[src/rtl/fractal_sync_pkg.sv]
// Shared definitions for the fractal synchronization tree.
package fractal_sync_pkg;

  localparam int unsigned SD_WIDTH = 2;

  typedef enum logic [0:0] {
    IDLE = 1'b0,
    SEND = 1'b1
  } br_tx_state_e;

endpackage

[src/rtl/fractal_sync_fifo.sv]
// Generic synchronous FIFO with registered output, occupancy count and async active-low reset.
module fractal_sync_fifo #(
  parameter int unsigned WIDTH = 8,
  parameter int unsigned DEPTH = 2,
  localparam int unsigned CntW = $clog2(DEPTH + 1),
  localparam int unsigned PtrW = (DEPTH > 1) ? $clog2(DEPTH) : 1
) (
  input  logic             clk_i,
  input  logic             rst_ni,
  input  logic             push_i,
  input  logic [WIDTH-1:0] data_i,
  input  logic             pop_i,
  output logic [WIDTH-1:0] data_o,
  output logic             full_o,
  output logic             empty_o,
  output logic [CntW-1:0]  count_o
);

  logic [WIDTH-1:0] mem_q [DEPTH];
  logic [PtrW-1:0]  wr_ptr_q, rd_ptr_q;
  logic [CntW-1:0]  count_q;
  logic             do_push, do_pop;

  assign full_o  = (count_q == CntW'(DEPTH));
  assign empty_o = (count_q == '0);
  assign count_o = count_q;
  assign data_o  = mem_q[rd_ptr_q];

  // A full FIFO refuses pushes even when a pop frees a slot in the same cycle.
  assign do_push = push_i & ~full_o;
  assign do_pop  = pop_i & ~empty_o;

  always_ff @(posedge clk_i) begin
    if (do_push) begin
      mem_q[wr_ptr_q] <= data_i;
    end
  end

  always_ff @(posedge clk_i or negedge rst_ni) begin
    if (!rst_ni) begin
      wr_ptr_q <= '0;
      rd_ptr_q <= '0;
      count_q  <= '0;
    end else begin
      if (do_push) begin
        wr_ptr_q <= (wr_ptr_q == PtrW'(DEPTH - 1)) ? '0 : wr_ptr_q + 1'b1;
      end
      if (do_pop) begin
        rd_ptr_q <= (rd_ptr_q == PtrW'(DEPTH - 1)) ? '0 : rd_ptr_q + 1'b1;
      end
      case ({do_push, do_pop})
        2'b10:   count_q <= count_q + 1'b1;
        2'b01:   count_q <= count_q - 1'b1;
        default: count_q <= count_q;
      endcase
    end
  end

endmodule

[src/rtl/fractal_sync_br_tx.sv]
// Back-routing response transmitter: buffers completion events and fans a response out to
// every port in the event mask with independent per-port handshakes.
module fractal_sync_br_tx
  import fractal_sync_pkg::*;
#(
  parameter int unsigned IDX_WIDTH  = 1,
  parameter int unsigned FIFO_DEPTH = 2
) (
  input  logic                 clk_i,
  input  logic                 rst_ni,
  input  logic                 evt_valid_i,
  output logic                 evt_ready_o,
  input  logic [SD_WIDTH-1:0]  evt_sd_i,
  input  logic [IDX_WIDTH-1:0] evt_idx_i,
  output logic [SD_WIDTH-1:0]  rsp_valid_o,
  input  logic [SD_WIDTH-1:0]  rsp_ready_i,
  output logic [IDX_WIDTH-1:0] rsp_idx_o [SD_WIDTH],
  output logic                 busy_o
);

  localparam int unsigned CntW = $clog2(FIFO_DEPTH + 1);

  typedef struct packed {
    logic [SD_WIDTH-1:0]  sd;
    logic [IDX_WIDTH-1:0] idx;
  } evt_t;

  evt_t            push_data, head;
  logic            fifo_push, fifo_pop, fifo_full, fifo_empty;
  logic [CntW-1:0] fifo_count, cnt_nx;

  br_tx_state_e         state_q, state_d;
  logic [SD_WIDTH-1:0]  pending_q, pending_d, pend_nx;
  logic [IDX_WIDTH-1:0] idx_q, idx_d;
  logic                 busy_q, busy_d;

  assign evt_ready_o = ~fifo_full;
  assign fifo_push   = evt_valid_i & ~fifo_full;
  assign push_data   = '{sd: evt_sd_i, idx: evt_idx_i};

  fractal_sync_fifo #(
    .WIDTH ($bits(evt_t)),
    .DEPTH (FIFO_DEPTH)
  ) u_fifo (
    .clk_i   (clk_i),
    .rst_ni  (rst_ni),
    .push_i  (fifo_push),
    .data_i  (push_data),
    .pop_i   (fifo_pop),
    .data_o  (head),
    .full_o  (fifo_full),
    .empty_o (fifo_empty),
    .count_o (fifo_count)
  );

  always_comb begin
    pend_nx   = pending_q & ~rsp_ready_i;
    // Load the next head as soon as the last owed port is served: no bubble between events.
    fifo_pop  = ~fifo_empty & (pend_nx == '0);
    pending_d = pend_nx;
    idx_d     = idx_q;
    state_d   = (pend_nx != '0) ? SEND : IDLE;
    if (fifo_pop) begin
      pending_d = head.sd;
      idx_d     = head.idx;
      state_d   = (head.sd != '0) ? SEND : IDLE;
    end
    cnt_nx = fifo_count + CntW'(fifo_push) - CntW'(fifo_pop);
    busy_d = (state_d == SEND) | (cnt_nx != '0);
  end

  always_ff @(posedge clk_i or negedge rst_ni) begin
    if (!rst_ni) begin
      state_q   <= IDLE;
      pending_q <= '0;
      idx_q     <= '0;
      busy_q    <= 1'b0;
    end else begin
      state_q   <= state_d;
      pending_q <= pending_d;
      idx_q     <= idx_d;
      busy_q    <= busy_d;
    end
  end

  assign rsp_valid_o = pending_q;
  assign busy_o      = busy_q;

  always_comb begin
    for (int p = 0; p < SD_WIDTH; p++) begin
      rsp_idx_o[p] = idx_q;
    end
  end

endmodule
[config.mk]
export PLATFORM = asap7
export DESIGN_NAME = fractal_sync_br_tx
export DESIGN_NICKNAME = d
export VERILOG_FILES = /design/src/rtl/fractal_sync_pkg.sv /design/src/rtl/fractal_sync_fifo.sv /design/src/rtl/fractal_sync_br_tx.sv
export SDC_FILE = /design/constraint.sdc
export NUM_CORES = 1
export LEC_CHECK = 0
export BUFFER_PORTS_ARGS = -buffer_cell BUFx4_ASAP7_75t_R
export CAP_MARGIN = 40
export CORE_MARGIN = 1.2
export CORE_UTILIZATION = 35
export CORNER = WC
export CTS_CLUSTER_DIAMETER = 5
export DETAILED_ROUTE_END_ITERATION = 10
export SYNTH_ARGS = -nofsm -noshare
export SYNTH_HDL_FRONTEND = slang
export SYNTH_SLANG_ARGS = --single-unit
[constraint.sdc]
# times in ps, capacitances in fF
create_clock -name clk_i -period 340 [get_ports clk_i]
set_input_delay 34 -clock clk_i [delete_from_list [all_inputs] [get_ports clk_i]]
set_output_delay 34 -clock clk_i [all_outputs]
set_load 5 [all_outputs]
-- Word-level counts from Yosys, hierarchy flattened
Memory sizes are Yosys's and may differ from the RTL's.
Cells that the tools add are included.
- reduce and logical (&&, ||, !) cells: 6
- $add $sub $neg: 6
- mux-type cells: 9
- equality and inequality tests: 3
- bitwise gates (word level): 9
- operators by type and width (operator ; number):
    $reduce_bool 2->1 ; 4
    $mux 1 ; 7
    $and 1x1->1 ; 4
    $eq 2x2->1 const B ; 2
    $logic_not 2->1 ; 2
    $pmux 2 s2 ; 1
    $add 1x1->1 const B ; 2
    $add 2x1->2 ; 1
    $add 2x1->2 const B ; 1
    $and 2x2->2 ; 1
    $eq 2x1->1 const B ; 1
    $mux 2 ; 1
    $not 1->1 ; 2
    $not 2->2 ; 1
    $sub 2x1->2 ; 1
    $sub 2x1->2 const B ; 1
    $or 1x1->1 ; 1
- memories kept: 1
- register bits: 8
- RAM bits: 6
- logic and storage cells: 40
- output and inout port bits: 6
- memory list (name ; depth ; bits a word ; rd ports ; clocked after memory_dff ; write ports ; RTL line ; RTL):
    u_fifo.mem_q ; 2 ; 3 ; 1 ; 0 ; 1 ; fractal_sync_fifo.sv:19 ; logic [WIDTH-1:0] mem_q [DEPTH];

-- Longest topological paths before layout
Gate-level depths: netlist of the first run.
- word-level depth: 7
- mapped depth: 6
- gate-level depth less buffers: 4

-- Cells and area by module
Synthesis of the first run repeated with hierarchy kept, for this count alone.
- cells, all modules: 94
- area, all modules: 11.868 um^2
- modules (own cells, without submodules) (module ; area an instance (um^2) ; cells an instance ; times used):
    fractal_sync_fifo ; 7.582 ; 58 ; 1
    fractal_sync_br_tx ; 4.287 ; 36 ; 1

-- Least setup slack after synthesis of the first run
Ideal clock, no wire load.
- kind: register -> register
- start point: register u_fifo.count_q[1], in the netlist u_fifo.count_o[1]
- end point: register u_fifo.wr_ptr_q
- cell stages (with the launch flop): 5
- path buffers: 0
- slack: 39.7 ps
- arrival: 266.0 ps
- cell sequence: DFFASRHQNx1 > INVx1 > NAND2x2 > AND2x2 > XNOR2x2
- word-level cells in the longest chain between the ends: 4
- RTL lines (element ; RTL line ; RTL):
    start: declaration ; fractal_sync_fifo.sv:21 ; logic [CntW-1:0] count_q;
    start signal: assignment ; fractal_sync_fifo.sv:52 ; 2'b10: count_q <= count_q + 1'b1;
    start signal: assignment ; fractal_sync_fifo.sv:53 ; 2'b01: count_q <= count_q - 1'b1;
    start signal: assignment ; fractal_sync_fifo.sv:54 ; default: count_q <= count_q;
    $eq 2x2->1 (*) ; fractal_sync_fifo.sv:24 ; assign full_o = (count_q == CntW'(DEPTH));
    $not 1->1 (*) ; -- ;
    via evt_ready_o ; fractal_sync_br_tx.sv:12 ; output logic evt_ready_o,
    $and 1x1->1 ; fractal_sync_br_tx.sv:38 ; assign fifo_push = evt_valid_i & ~fifo_full;
    $and 1x1->1 (*) ; fractal_sync_fifo.sv:30 ; assign do_push = push_i & ~full_o;
    end signal: assignment ; fractal_sync_fifo.sv:46 ; wr_ptr_q <= (wr_ptr_q == PtrW'(DEPTH - 1)) ? '0 : wr_ptr_q + 1'b1;
    end: declaration ; fractal_sync_fifo.sv:20 ; logic [PtrW-1:0] wr_ptr_q, rd_ptr_q;
Mark *: on every way through the listed nets, which the timed path passes. The rest lies on a longest branch.
A chain may end at the register's enable or synchronous reset.

-- Final worst setup path of the first run
- start point: register u_fifo.count_q[1], in the netlist u_fifo.count_o[1]
- end point: output evt_ready_o
- word-level cells in the longest chain between the ends: 2
- RTL lines (element ; RTL line ; RTL):
    $eq 2x2->1 ; fractal_sync_fifo.sv:24 ;
    $not 1->1 ; fractal_sync_br_tx.sv:37 ; assign evt_ready_o = ~fifo_full;
    end: declaration ; fractal_sync_br_tx.sv:12 ;
Every way passes these cells.

==> results of run 1 <==
-- worst max-delay path, cell delays in order (launching register included) --
cell and delay [ps]:
DFFASRHQNx1 105, INVx1 46, NAND2x2 25, BUFx4 53
-- flip-flops by register name, summed over array words and instances (netlist names) --
| register | cells |
|---|---|
| busy_o | 1 |
| u_fifo.rd_ptr_q | 1 |
| idx_q | 1 |
| rsp_valid_o | 2 |
| u_fifo.count_o | 2 |
| u_fifo.wr_ptr_q | 1 |
| u_fifo.mem_q | 6 |
-- path summary, 6_finish.rpt --
check                                      to  slack [ps]  cells after the start
max                               evt_ready_o          13                      3
max in group asynchronous      rsp_valid_o[0]         302                      3
min                            rsp_valid_o[1]           8                      3
max reg2reg                u_fifo.mem_q[0][1]          30                      5
min reg2reg                    rsp_valid_o[0]          95                      1
min in group asynchronous     u_fifo.wr_ptr_q          15                      3
-- area by class of cell --
cell class | instances | area (µm²)
Tap cell | 38 | 1.108
Inverter | 12 | 0.5832
Sequential cell | 14 | 4.782
Tie cell | 8 | 0.3499
Clock buffer | 4 | 0.3353
Multi-Input combinational cell | 40 | 4.228
Timing Repair Buffer | 21 | 1.983
Fill cell | 143 | 14.33
-- power by group --
| group | internal (µW) | leakage (µW) | total (µW) | switching [µW] |
|---|---|---|---|---|
| sequential | 70.5 | 0.0379 | 86.0 | 15.4 |
| clock | 11.2 | 0.00471 | 23.7 | 12.5 |
| combinational | 61.3 | 0.0856 | 119 | 58.0 |
-- repair_timing --
item | 4_1_cts | 5_1_grt
setup buffers | 0 | 2
endpoints found under the setup margin | 0 | 1
hold buffers | 4 | 0
endpoints found under the hold margin | 10 | 0
-- cells by family after synthesis --
logic type      count (synthesis)
flops                          14
other cells                     1
xor+xnor                        2
compound gates                 23
buf+inv                        18
simple gates                   15
-- metrics by stage --
step           instance area, µm²  hold WS (ps)  std cells  utilization (%)  power [µW]
2_1_floorplan               10.72         5.752         80                -       191.1
3_3_place_gp                12.52         39.47        127            45.21       201.7
3_5_place_dp                12.52         39.51        127            45.21       202.2
4_1_cts                     13.15         6.827        135            47.47       225.9
5_1_grt                     13.37         5.141        137            48.26       239.3
6_report                    13.37         7.845        137            48.26       229.1
-- cell usage after synthesis (all sizes together) --
library cell / count / area (µm²)
AND2: 4 / 0.3499
OA211: 2 / 0.2333
BUF: 6 / 0.7727
NOR2: 4 / 0.3499
INV: 12 / 0.5832
OR3: 1 / 0.08748
NAND2: 4 / 0.4082
DFFHQN: 6 / 1.750
TIEHI: 1 / 0.04374
XNOR2: 2 / 0.3208
OAI22: 3 / 0.4374
AND3: 1 / 0.08748
AOI21: 1 / 0.1166
DFFASRHQN: 8 / 3.033
OR4: 1 / 0.1021
AO21: 11 / 0.9769
OA22: 1 / 0.1458
OA21: 2 / 0.2041
AOI211: 1 / 0.1750
OAI21: 1 / 0.1166
AO32: 1 / 0.1166
-- metal layers --
layer	up-vias	GRT usage, %
M1	279	-
M2	345	7.975
M3	23	5.713
M4	9	1.584
M5	0	2.754
M6	0	0
M7	-	0
==> results by group, run 1 <==
STA
  – Minimum clock period: 326.8 ps
  – Rel. slew slack: 74.38%
  – Final hold vios: 0
  – TNS Setup: 0 ps
  – Max Fclk: slightly above 3 GHz
  – Setup-failing EPs final: 0
  – Period Utilization, post-route: 96.10%
  – Clk_skew: roughly 4.4 ps
  – Least-Margin Pin Slew: 81.98 ps
  – Worst setup margin: around 13 ps
  – RSZ-0062 raised after global routing: no
  – Final Max Slew Viols: 0

Global route
  – GRT overflow: 0
  – Vias in the first global route: ~660
  – Global-route wire length before repair: 270 µm
  – Gr usage total: around 3.6%
  – Largest net degree at the start of global routing: 9

Clock tree
  – H-tree levels: 1
  – CTS tree: built
  – Clk Latency, worst-skew pair: 63 ps
  – Root buffer cell: BUFx2
  – Clk sink count: 14
  – Maximum root-to-sink buffer count: 2
  – Worst-path clk slew: 39 ps
  – Post_cts resized: 0
  – Num CTS Buffers: 3

Setup path
  – Critical path class: reg2out
  – Endpoint type of the worst setup path: output port
  – Startpoint class of the critical path: flop
  – Crit-path max FO: 4
  – Crit path launch: u_fifo.count_o[1]
  – Worst flop-to-flop path startpoint: u_fifo.count_o[0]
  – WP data required: roughly 300 ps
  – CP arrival: a little under 300 ps

Hold path
  – HP Start: rsp_ready_i[1]
  – Type of the most critical hold path: in2reg

Die
  – FP Rows: 19
  – Initial Util: a little under two fifths
  – Die area: between 60 and 70 µm²
  – Ports: 14
  – Chip height: ~7.9 µm
  – Area of the core: around 28 µm²
  – Die W: around 7.9 µm

Logic synthesis
  – Mapped Cells: between 70 and 80
  – Yosys Warn Count: 1
  – Synthesized area per cell: between 0.1 and 0.15 µm²
  – Post-synthesis register bit count: 14
  – Post-synthesis adder-cell area fraction: 0%
  – Seq/Total Area, Yosys: between 40% and 50%
  – XOR/XNOR Fraction of Synth Area: under 10%
  – Largest family of logic cells by synthesized area: compound AO/OA/AOI/OAI gates
  – Compound-cell area share of the yosys netlist: ~24%
  – Cell Area, Synth: 10.41 µm²
  – Simple-Gate Fraction of Synth Area: about an eighth
  – Count of different cell masters after synthesis: 26

Power
  – Power Dens Cells: approximately 17000 mW/mm²
  – Pleak: approximately 0.13 µW
  – Maximum VDD drop: slightly above 8 mV

Drt
  – Top sig layer: M5
  – Post-DR wirelength/cell: 1.139 µm
  – Number of remaining DRC errors: 0
  – Vias/cell: about 4.8
  – DR WL M4: around 16 µm
  – Vias: approximately 660
  – Drt total wl: about 160 µm
  – Routed wl M3: approximately 64 µm
  – Starting DRT DRC Count: 8
  – M2 wire length: 65 µm
  – Antenna-violating nets left: 0
  – Initial DRT Pass Iterations: 2

Status
  – Status: complete, no violations

Cells and area
  – Leading cell types in the layout, fill and taps excluded: BUFx4, INVx1, AO21x1, BUFx2
  – Nets: about 110
  – ANT cells: 0
  – Area delta synth->final: 28.43%
  – Commonest non-fill, non-tap cell in the layout: BUFx4
  – Share of cells above drive strength 1: slightly below 40%

Job
  – Max_cap viols: 0

Place
  – DP Wirelength: 125.8 µm
  – GPL Wtd Cong: 0.4506
  – Worst slack at placement: approximately 38 ps
  – Number of port buffers: 13
Note: power is estimated with default switching activity, not from simulation.
==> run 2: changes to the inputs <==
--- a/config.mk
+++ b/config.mk
@@ -8,10 +8,11 @@
 export BUFFER_PORTS_ARGS = -buffer_cell BUFx4_ASAP7_75t_R
 export CAP_MARGIN = 40
 export CORE_MARGIN = 1.2
-export CORE_UTILIZATION = 35
+export CORE_UTILIZATION = 50
 export CORNER = WC
 export CTS_CLUSTER_DIAMETER = 5
 export DETAILED_ROUTE_END_ITERATION = 10
+export PLACE_DENSITY = 0.74
 export SYNTH_ARGS = -nofsm -noshare
 export SYNTH_HDL_FRONTEND = slang
 export SYNTH_SLANG_ARGS = --single-unit
==> results by group, run 2 (synthesis results as in run 1) <==
Setup path
  – CP delay by family, top: flip-flops
  – WP data required: 306 ps (about the same)
  – Buf+Inv Stages, Crit Path: 2 (unchanged)
  – Critical path class: reg2out
  – Startpoint class of the critical path: flop
  – R2R Setup Slk: 35 ps (+5 ps)
  – CP arrival: 283 ps (-9 ps)
  – RR Endpoint: idx_q
  – Crit-path max cell delay: 100 ps (-5 ps)
  – CP Cell Sequence: INVx1 -> NAND2x2 -> BUFx4
  – Worst flop-to-flop path startpoint: rsp_valid_o[0]
  – Worst Reg-to-Reg Cells: 4 (-1)
  – Endpoint type of the worst setup path: output port
  – Crit-path max FO: 4 (unchanged)
  – Critical-path top delay cell: DFFASRHQNx1

Cells and area
  – Largest reg by FF count: u_fifo.mem_q
  – Area delta synth->final: 25.63%
  – Share of cells above drive strength 1: 38.78% (-0.62 points)
  – Post-Route Utilization: 67.55% (+19 points)
  – Leading cell types in the layout, fill and taps excluded: BUFx4, INVx1, AO21x1, BUFx2
  – Fill cell count: 111 (-22%)
  – Nets: 107 (-0.93%)
  – ANT cells: 0 (unchanged)
  – Largest register FFs: 6 (unchanged)
  – Commonest non-fill, non-tap cell in the layout: BUFx4
  – Fin area: 13.08 µm² (-2.2%)

Hold path
  – HP Start: rsp_ready_i[0]
  – Hold endpoint: rsp_valid_o[0]
  – Hold Path Stages: 3 (unchanged)
  – Type of the most critical hold path: in2reg

STA
  – Rel. slew slack: 74.94% (+0.56 points)
  – Final hold vios: 0 (unchanged)
  – Setup-failing EPs final: 0 (unchanged)
  – Worst setup margin: 22.73 ps (+9.479 ps)
  – Period Utilization, post-route: 93.32% (-2.8 points)
  – Least-Margin Pin Slew: 80.20 ps (-1.786 ps)
  – Minimum clock period: 317.3 ps (-9.479 ps)
  – TNS Setup: 0 ps (unchanged)
  – RSZ-0062 raised after global routing: no
  – Max Fclk: 3.152 GHz (+3.0%)
  – Clk_skew: 5.770 ps (+1.325 ps)
  – Final Max Slew Viols: 0 (unchanged)

Global route
  – Vias in the first global route: 669 (+0.90%)
  – Largest net degree at the start of global routing: 9 (unchanged)
  – GRT overflow: 0 (unchanged)
  – Gr usage total: 4.225% (+0.63 points)
  – Global-route wire length before repair: 267 µm (-1.1%)

Place
  – Worst slack at placement: 36.72 ps (-1.680 ps)
  – Placed instance area: 12.35 µm² (-1.4%)
  – GPL Wtd Cong: 0.4524 (+0.40%)
  – Number of port buffers: 13 (unchanged)
  – DP Wirelength: 123.1 µm (-2.1%)

Drt
  – Antenna-violating nets left: 0 (unchanged)
  – Vias: 684 (+4.3%)
  – Initial DRT Pass Iterations: 2 (unchanged)
  – Starting DRT DRC Count: 7 (-1)
  – Drt total wl: 157 µm (+0.64%)
  – Vias/cell: 5.262 (+9.9%)
  – Post-DR wirelength/cell: 1.208 µm (+6.1%)
  – Number of remaining DRC errors: 0 (unchanged)

Clock tree
  – Num CTS Buffers: 3 (unchanged)
  – Root buffer cell: BUFx2
  – Worst-path clk slew: 41 ps (about the same)
  – Clk Latency, worst-skew pair: 62 ps (about the same)
  – CTS tree: built
  – Post_cts resized: 0 (unchanged)
  – Clk sink count: 14 (unchanged)
  – H-tree levels: 1 (unchanged)
  – Maximum root-to-sink buffer count: 2 (unchanged)

Status
  – Status: complete, no violations

Die
  – FP Rows: 16 (-3)
  – Die W: 6.962 µm (-11%)
  – Initial Util: 53.77% (+16 points)
  – Die area: 48.47 µm² (-21%)
  – Chip height: 6.962 µm (-11%)
  – Area of the core: 19.36 µm² (-30%)
  – Ports: 14 (unchanged)

Power
  – Power Dens Cells: 17250 mW/mm² (+0.68%)
  – Maximum VDD drop: 5.646 mV (-30%)
  – Pleak: 0.1261 µW (-1.7%)

Job
  – Max_cap viols: 0 (unchanged)
## run 2: changes by cell type in the layout (fill, tap and decap cells not counted), sizes merged
cell and change:
BUF -1
## run 2: report_power, final
group | total [µW] | internal [µW] | switching [µW]
registers | 84.7 | 70.6 | 14.1
clock network | 21.2 | 9.28 | 11.9
logic | 120 | 60.2 | 59.4
## run 2: worst max-delay path by stage
stage | startpoint | to | cells past startpoint
after floorplan | u_fifo.count_o[1] | u_fifo.wr_ptr_q | 4
final | u_fifo.count_o[1] | evt_ready_o | 3
after CTS | u_fifo.count_o[0] | evt_ready_o | 2
after detailed placement | u_fifo.count_o[0] | u_fifo.mem_q[0][1] | 4
after global placement | u_fifo.count_o[0] | u_fifo.mem_q[0][1] | 4
after global routing | u_fifo.count_o[1] | evt_ready_o | 3
## run 2: repair_timing
action                                  in CTS  in global routing
endpoints found under the hold margin       10                  0
setup buffers                                0                  1
hold buffers                                 4                  0
endpoints found under the setup margin       0                  1
## run 2: worst min-delay path, cell delays in order
cell and delay, ps:
BUFx2 19, BUFx4 33, OAI22x1 13
## run 2: routing by layer
metal / track usage, % / wire length, µm / vias to the layer above
M7: 0 / 0 / -
M6: 0 / 0 / 0
M5: 1.394 / 4 / 0
M4: 1.868 / 13 / 6
M3: 8.161 / 76 / 39
M2: 9.249 / 63 / 362
M1: - / - / 277
## run 2: stage by stage
| step | power [µW] | std cells | hold slack (ps) |
|---|---|---|---|
| global route | 234.3 | 130 | 7.733 |
| floorplan | 191.1 | 80 | 5.752 |
| CTS | 223.0 | 129 | 9.282 |
| global placement | 200.7 | 121 | 39.26 |
| finish | 225.6 | 130 | 9.021 |
| detailed placement | 202.2 | 121 | 39.48 |
## run 2: area by class of cell
cell class / count / area (µm²) / share of cell area (%)
inverters: 12 / 0.5832 / 4.459
well taps: 32 / 0.9331 / 7.135
clock buffers: 4 / 0.2916 / 2.230
tie cells: 8 / 0.3499 / 2.676
flip-flops and latches: 14 / 4.782 / 36.57
repair buffers: 20 / 1.910 / 14.60
multi-input cells: 40 / 4.228 / 32.33
==> run 3: changes to the inputs <==
--- a/config.mk
+++ b/config.mk
@@ -12,7 +12,9 @@
 export CORNER = WC
 export CTS_CLUSTER_DIAMETER = 5
 export DETAILED_ROUTE_END_ITERATION = 10
-export PLACE_DENSITY = 0.74
+export PLACE_DENSITY = 0.73
 export SYNTH_ARGS = -nofsm -noshare
 export SYNTH_HDL_FRONTEND = slang
+export SYNTH_HIERARCHICAL = 1
+export SYNTH_MINIMUM_KEEP_SIZE = 0
 export SYNTH_SLANG_ARGS = --single-unit
==> results by group, run 3 <==
Status
  – Status: finished, violations left
  – Failing checks: negative setup slack

Cells and area
  – Area delta synth->final: 32.56%
  – Nets: 139 (+30%)
  – Fill cell count: 118 (+6.3%)
  – Largest reg by FF count: u_fifo/mem_q
  – Largest register FFs: 6 (unchanged)
  – Fin area: 15.73 µm² (+20%)
  – ANT cells: 0 (unchanged)
  – Leading cell types in the layout, fill and taps excluded: BUFx2, AO21x1, BUFx4
  – Share of cells above drive strength 1: 49.23% (+10 points)
  – Commonest non-fill, non-tap cell in the layout: BUFx2

Setup path
  – Startpoint class of the critical path: flop
  – RR Endpoint: u_fifo/rd_ptr_q
  – Endpoint type of the worst setup path: flop
  – CP arrival: 402 ps (+119 ps)
  – Crit-path max FO: 4 (unchanged)
  – Crit-path max cell delay: 120 ps (+20 ps)
  – WP data required: 381 ps (+75 ps)
  – Critical-path top delay cell: DFFASRHQNx1
  – Worst flop-to-flop path startpoint: u_fifo/count_o[1]
  – Worst Reg-to-Reg Cells: 6 (+2)
  – R2R Setup Slk: -21 ps (-56 ps)
  – CP Cell Sequence: AND2x2 -> INVx2 -> OA211x2 -> INVx1 -> OR2x2 -> XOR2x2
  – Critical path class: reg2reg

Place
  – Placed instance area: 15.05 µm² (+22%)
  – DP Wirelength: 150.3 µm (+22%)
  – Number of port buffers: 13 (unchanged)
  – Worst slack at placement: -17.66 ps (-54.38 ps)
  – GPL Wtd Cong: 0.4725 (+4.4%)

Global route
  – Global-route wire length before repair: 317 µm (+19%)
  – Largest net degree at the start of global routing: 10 (+1)
  – GRT overflow: 0 (unchanged)
  – Vias in the first global route: 791 (+18%)
  – Gr usage total: 4.820% (+0.60 points)

Clock tree
  – Root buffer cell: BUFx2
  – Clk sink count: 14 (unchanged)
  – Clk Latency, worst-skew pair: 63 ps (about the same)
  – H-tree levels: 1 (unchanged)
  – Maximum root-to-sink buffer count: 2 (unchanged)
  – CTS tree: built
  – Num CTS Buffers: 3 (unchanged)
  – Worst-path clk slew: 42 ps (about the same)

STA
  – Worst setup margin: -21.36 ps (-44.09 ps)
  – Minimum clock period: 361.4 ps (+44.09 ps)
  – Period Utilization, post-route: 106.3% (+13 points)
  – Max Fclk: 2.767 GHz (-12%)
  – TNS Setup: -211.4 ps (-211.4 ps)
  – Clk_skew: 6.544 ps (+0.7742 ps)
  – Setup-failing EPs final: 12 (+12)
  – RSZ-0062 raised after global routing: yes
  – Rel. slew slack: 78.25% (+3.3 points)
  – Least-Margin Pin Slew: 69.59 ps (-10.60 ps)
  – Final hold vios: 0 (unchanged)
  – Final Max Slew Viols: 0 (unchanged)

Logic synthesis
  – Mapped Cells: 94 (+29%)
  – Commonest cells post-synth: INVx1, AO21x1, NOR2x1
  – Yosys Warn Count: 33 (+32)
  – Top-area cell type share of the netlist area: 25.55% (-3.6 points)
  – Seq/Total Area, Yosys: 40.29% (-5.6 points)
  – Async set-or-reset flop fraction in the synthesized netlist: 57.14% (unchanged)
  – Synthesized area per cell: 0.1263 µm² (-11%)
  – Post-synthesis register bit count: 14 (unchanged)
  – Cell Area, Synth: 11.87 µm² (+14%)
  – Synth Flop Type: DFFASRHQNx1
  – Count of different cell masters after synthesis: 26 (unchanged)
  – Post-synth top area cell: DFFASRHQNx1
  – Top-count cell post-synth: INVx1
  – Synth top area cells: DFFASRHQNx1, DFFHQNx1, AO21x1, NOR2x1, NAND2x1

Power
  – Maximum VDD drop: 7.847 mV (+39%)
  – Pleak: 0.1619 µW (+28%)
  – Power Dens Cells: 17620 mW/mm² (+2.2%)

Hold path
  – Hold endpoint: u_fifo/mem_q[0][0]
  – HP Start: evt_idx_i
  – Type of the most critical hold path: in2reg
  – Hold Path Stages: 2 (-1)

Drt
  – Vias/cell: 5.201 (-1.1%)
  – Vias: 853 (+25%)
  – Drt total wl: 186 µm (+18%)
  – Number of remaining DRC errors: 0 (unchanged)
  – Starting DRT DRC Count: 16 (+9)
  – Initial DRT Pass Iterations: 2 (unchanged)
  – M2 wire length: 80 µm (+27%)
  – DR WL M4: 12 µm (-7.7%)
  – Top sig layer: M5
  – Post-DR wirelength/cell: 1.134 µm (-6.1%)
  – Routed wl M3: 85 µm (+12%)
  – Antenna-violating nets left: 0 (unchanged)

Die
  – Initial Util: 53.80% (about the same)
  – Area of the core: 22.06 µm² (+14%)
  – Die area: 52.87 µm² (+9.1%)
  – Chip height: 7.271 µm (+4.4%)
  – Die W: 7.271 µm (+4.4%)
  – Ports: 14 (unchanged)
  – FP Rows: 17 (+1)

Job
  – Max_cap viols: 0 (unchanged)
-- run 3: changes by cell type after synthesis, moves of 2 or more --
cell | previous run | this run
NOR2x1 | 4 | 9
AO21x1 | 10 | 12
OAI22x1 | 3 | 0
OA211x2 | 2 | 4
INVx2 | 0 | 2
OR2x2 | 0 | 5
NAND2x1 | 3 | 7
OA21x2 | 2 | 4
INVx1 | 11 | 13
-- run 3: critical path, delay by kind of cell, from the launching register on --
family	cells	cell delay, ps
DFF	1	120
and+or+nand+nor	2	89
AOI/OAI and AO/OA	1	48
xor gates and xnor gates	1	48
buffers and inverters	2	33
-- run 3: timing repair --
item                                    4_1_cts  5_1_grt
gates resized for setup                       2        1
setup buffers                                 2        0
endpoints found under the setup margin       12       12
hold buffers                                  2        0
pin swaps                                     2        0
endpoints found under the hold margin         8        0
-- run 3: kinds of logic after synthesis --
kind of cell           after synthesis  synth area share (%)
AND/OR/NAND/NOR                     30                 23.10
buffers and inverters               23                 12.78
AO/OA/AOI/OAI                       23                 20.39
other                                2                0.7371
flip-flops                          14                 40.29
XOR/XNOR                             2                 2.703
-- run 3: through the flow --
| stage | utilization [%] | power (µW) | cells | hold WS [ps] |
|---|---|---|---|---|
| after floorplan | - | 222.6 | 100 | 5.752 |
| after global placement | 68.21 | 251.2 | 156 | 39.68 |
| after detailed placement | 68.21 | 252.9 | 156 | 39.67 |
| after CTS | 71.05 | 275.8 | 164 | 14.58 |
| after global routing | 71.32 | 288.7 | 164 | 13.12 |
| final | 71.32 | 277.2 | 164 | 15.32 |
-- run 3: per-layer routing --
layer	global-route usage [%]	vias to the layer above
M4	1.623	11
M3	9.085	42
M1	-	362
M6	0	0
M2	10.75	438
M7	0	-
M5	2.250	0
-- run 3: layout make-up --
class | count | area [µm²] | area share (%)
Clock buffer | 4 | 0.2916 | 1.854
Inverter | 16 | 0.8602 | 5.468
Multi-Input combinational cell | 55 | 5.540 | 35.22
Sequential cell | 14 | 4.782 | 30.40
Tap cell | 34 | 0.9914 | 6.302
Tie cell | 8 | 0.3499 | 2.224
Timing Repair Buffer | 33 | 2.916 | 18.54
-- run 3: worst max path at each step --
stage,start,to,slack (ps),cells past startpoint
2_1_floorplan,u_fifo/count_o[1],u_fifo/count_o[0],-59,8
3_3_place_gp,u_fifo/count_o[1],busy_o,-13,6
3_5_place_dp,u_fifo/count_o[1],u_fifo/count_o[0],-18,7
4_1_cts,u_fifo/count_o[1],u_fifo/mem_q[1][1],-20,8
5_1_grt,u_fifo/count_o[1],u_fifo/mem_q[1][1],-33,8
6_report,u_fifo/count_o[1],u_fifo/rd_ptr_q,-21,6
-- run 3: where the power goes --
group / switching, µW / leakage [µW] / internal, µW
combinational: 75.0 / 0.120 / 95.6
sequential: 15.7 / 0.0377 / 69.6
clock: 11.9 / 0.00377 / 9.28
total: 103 / 0.162 / 175
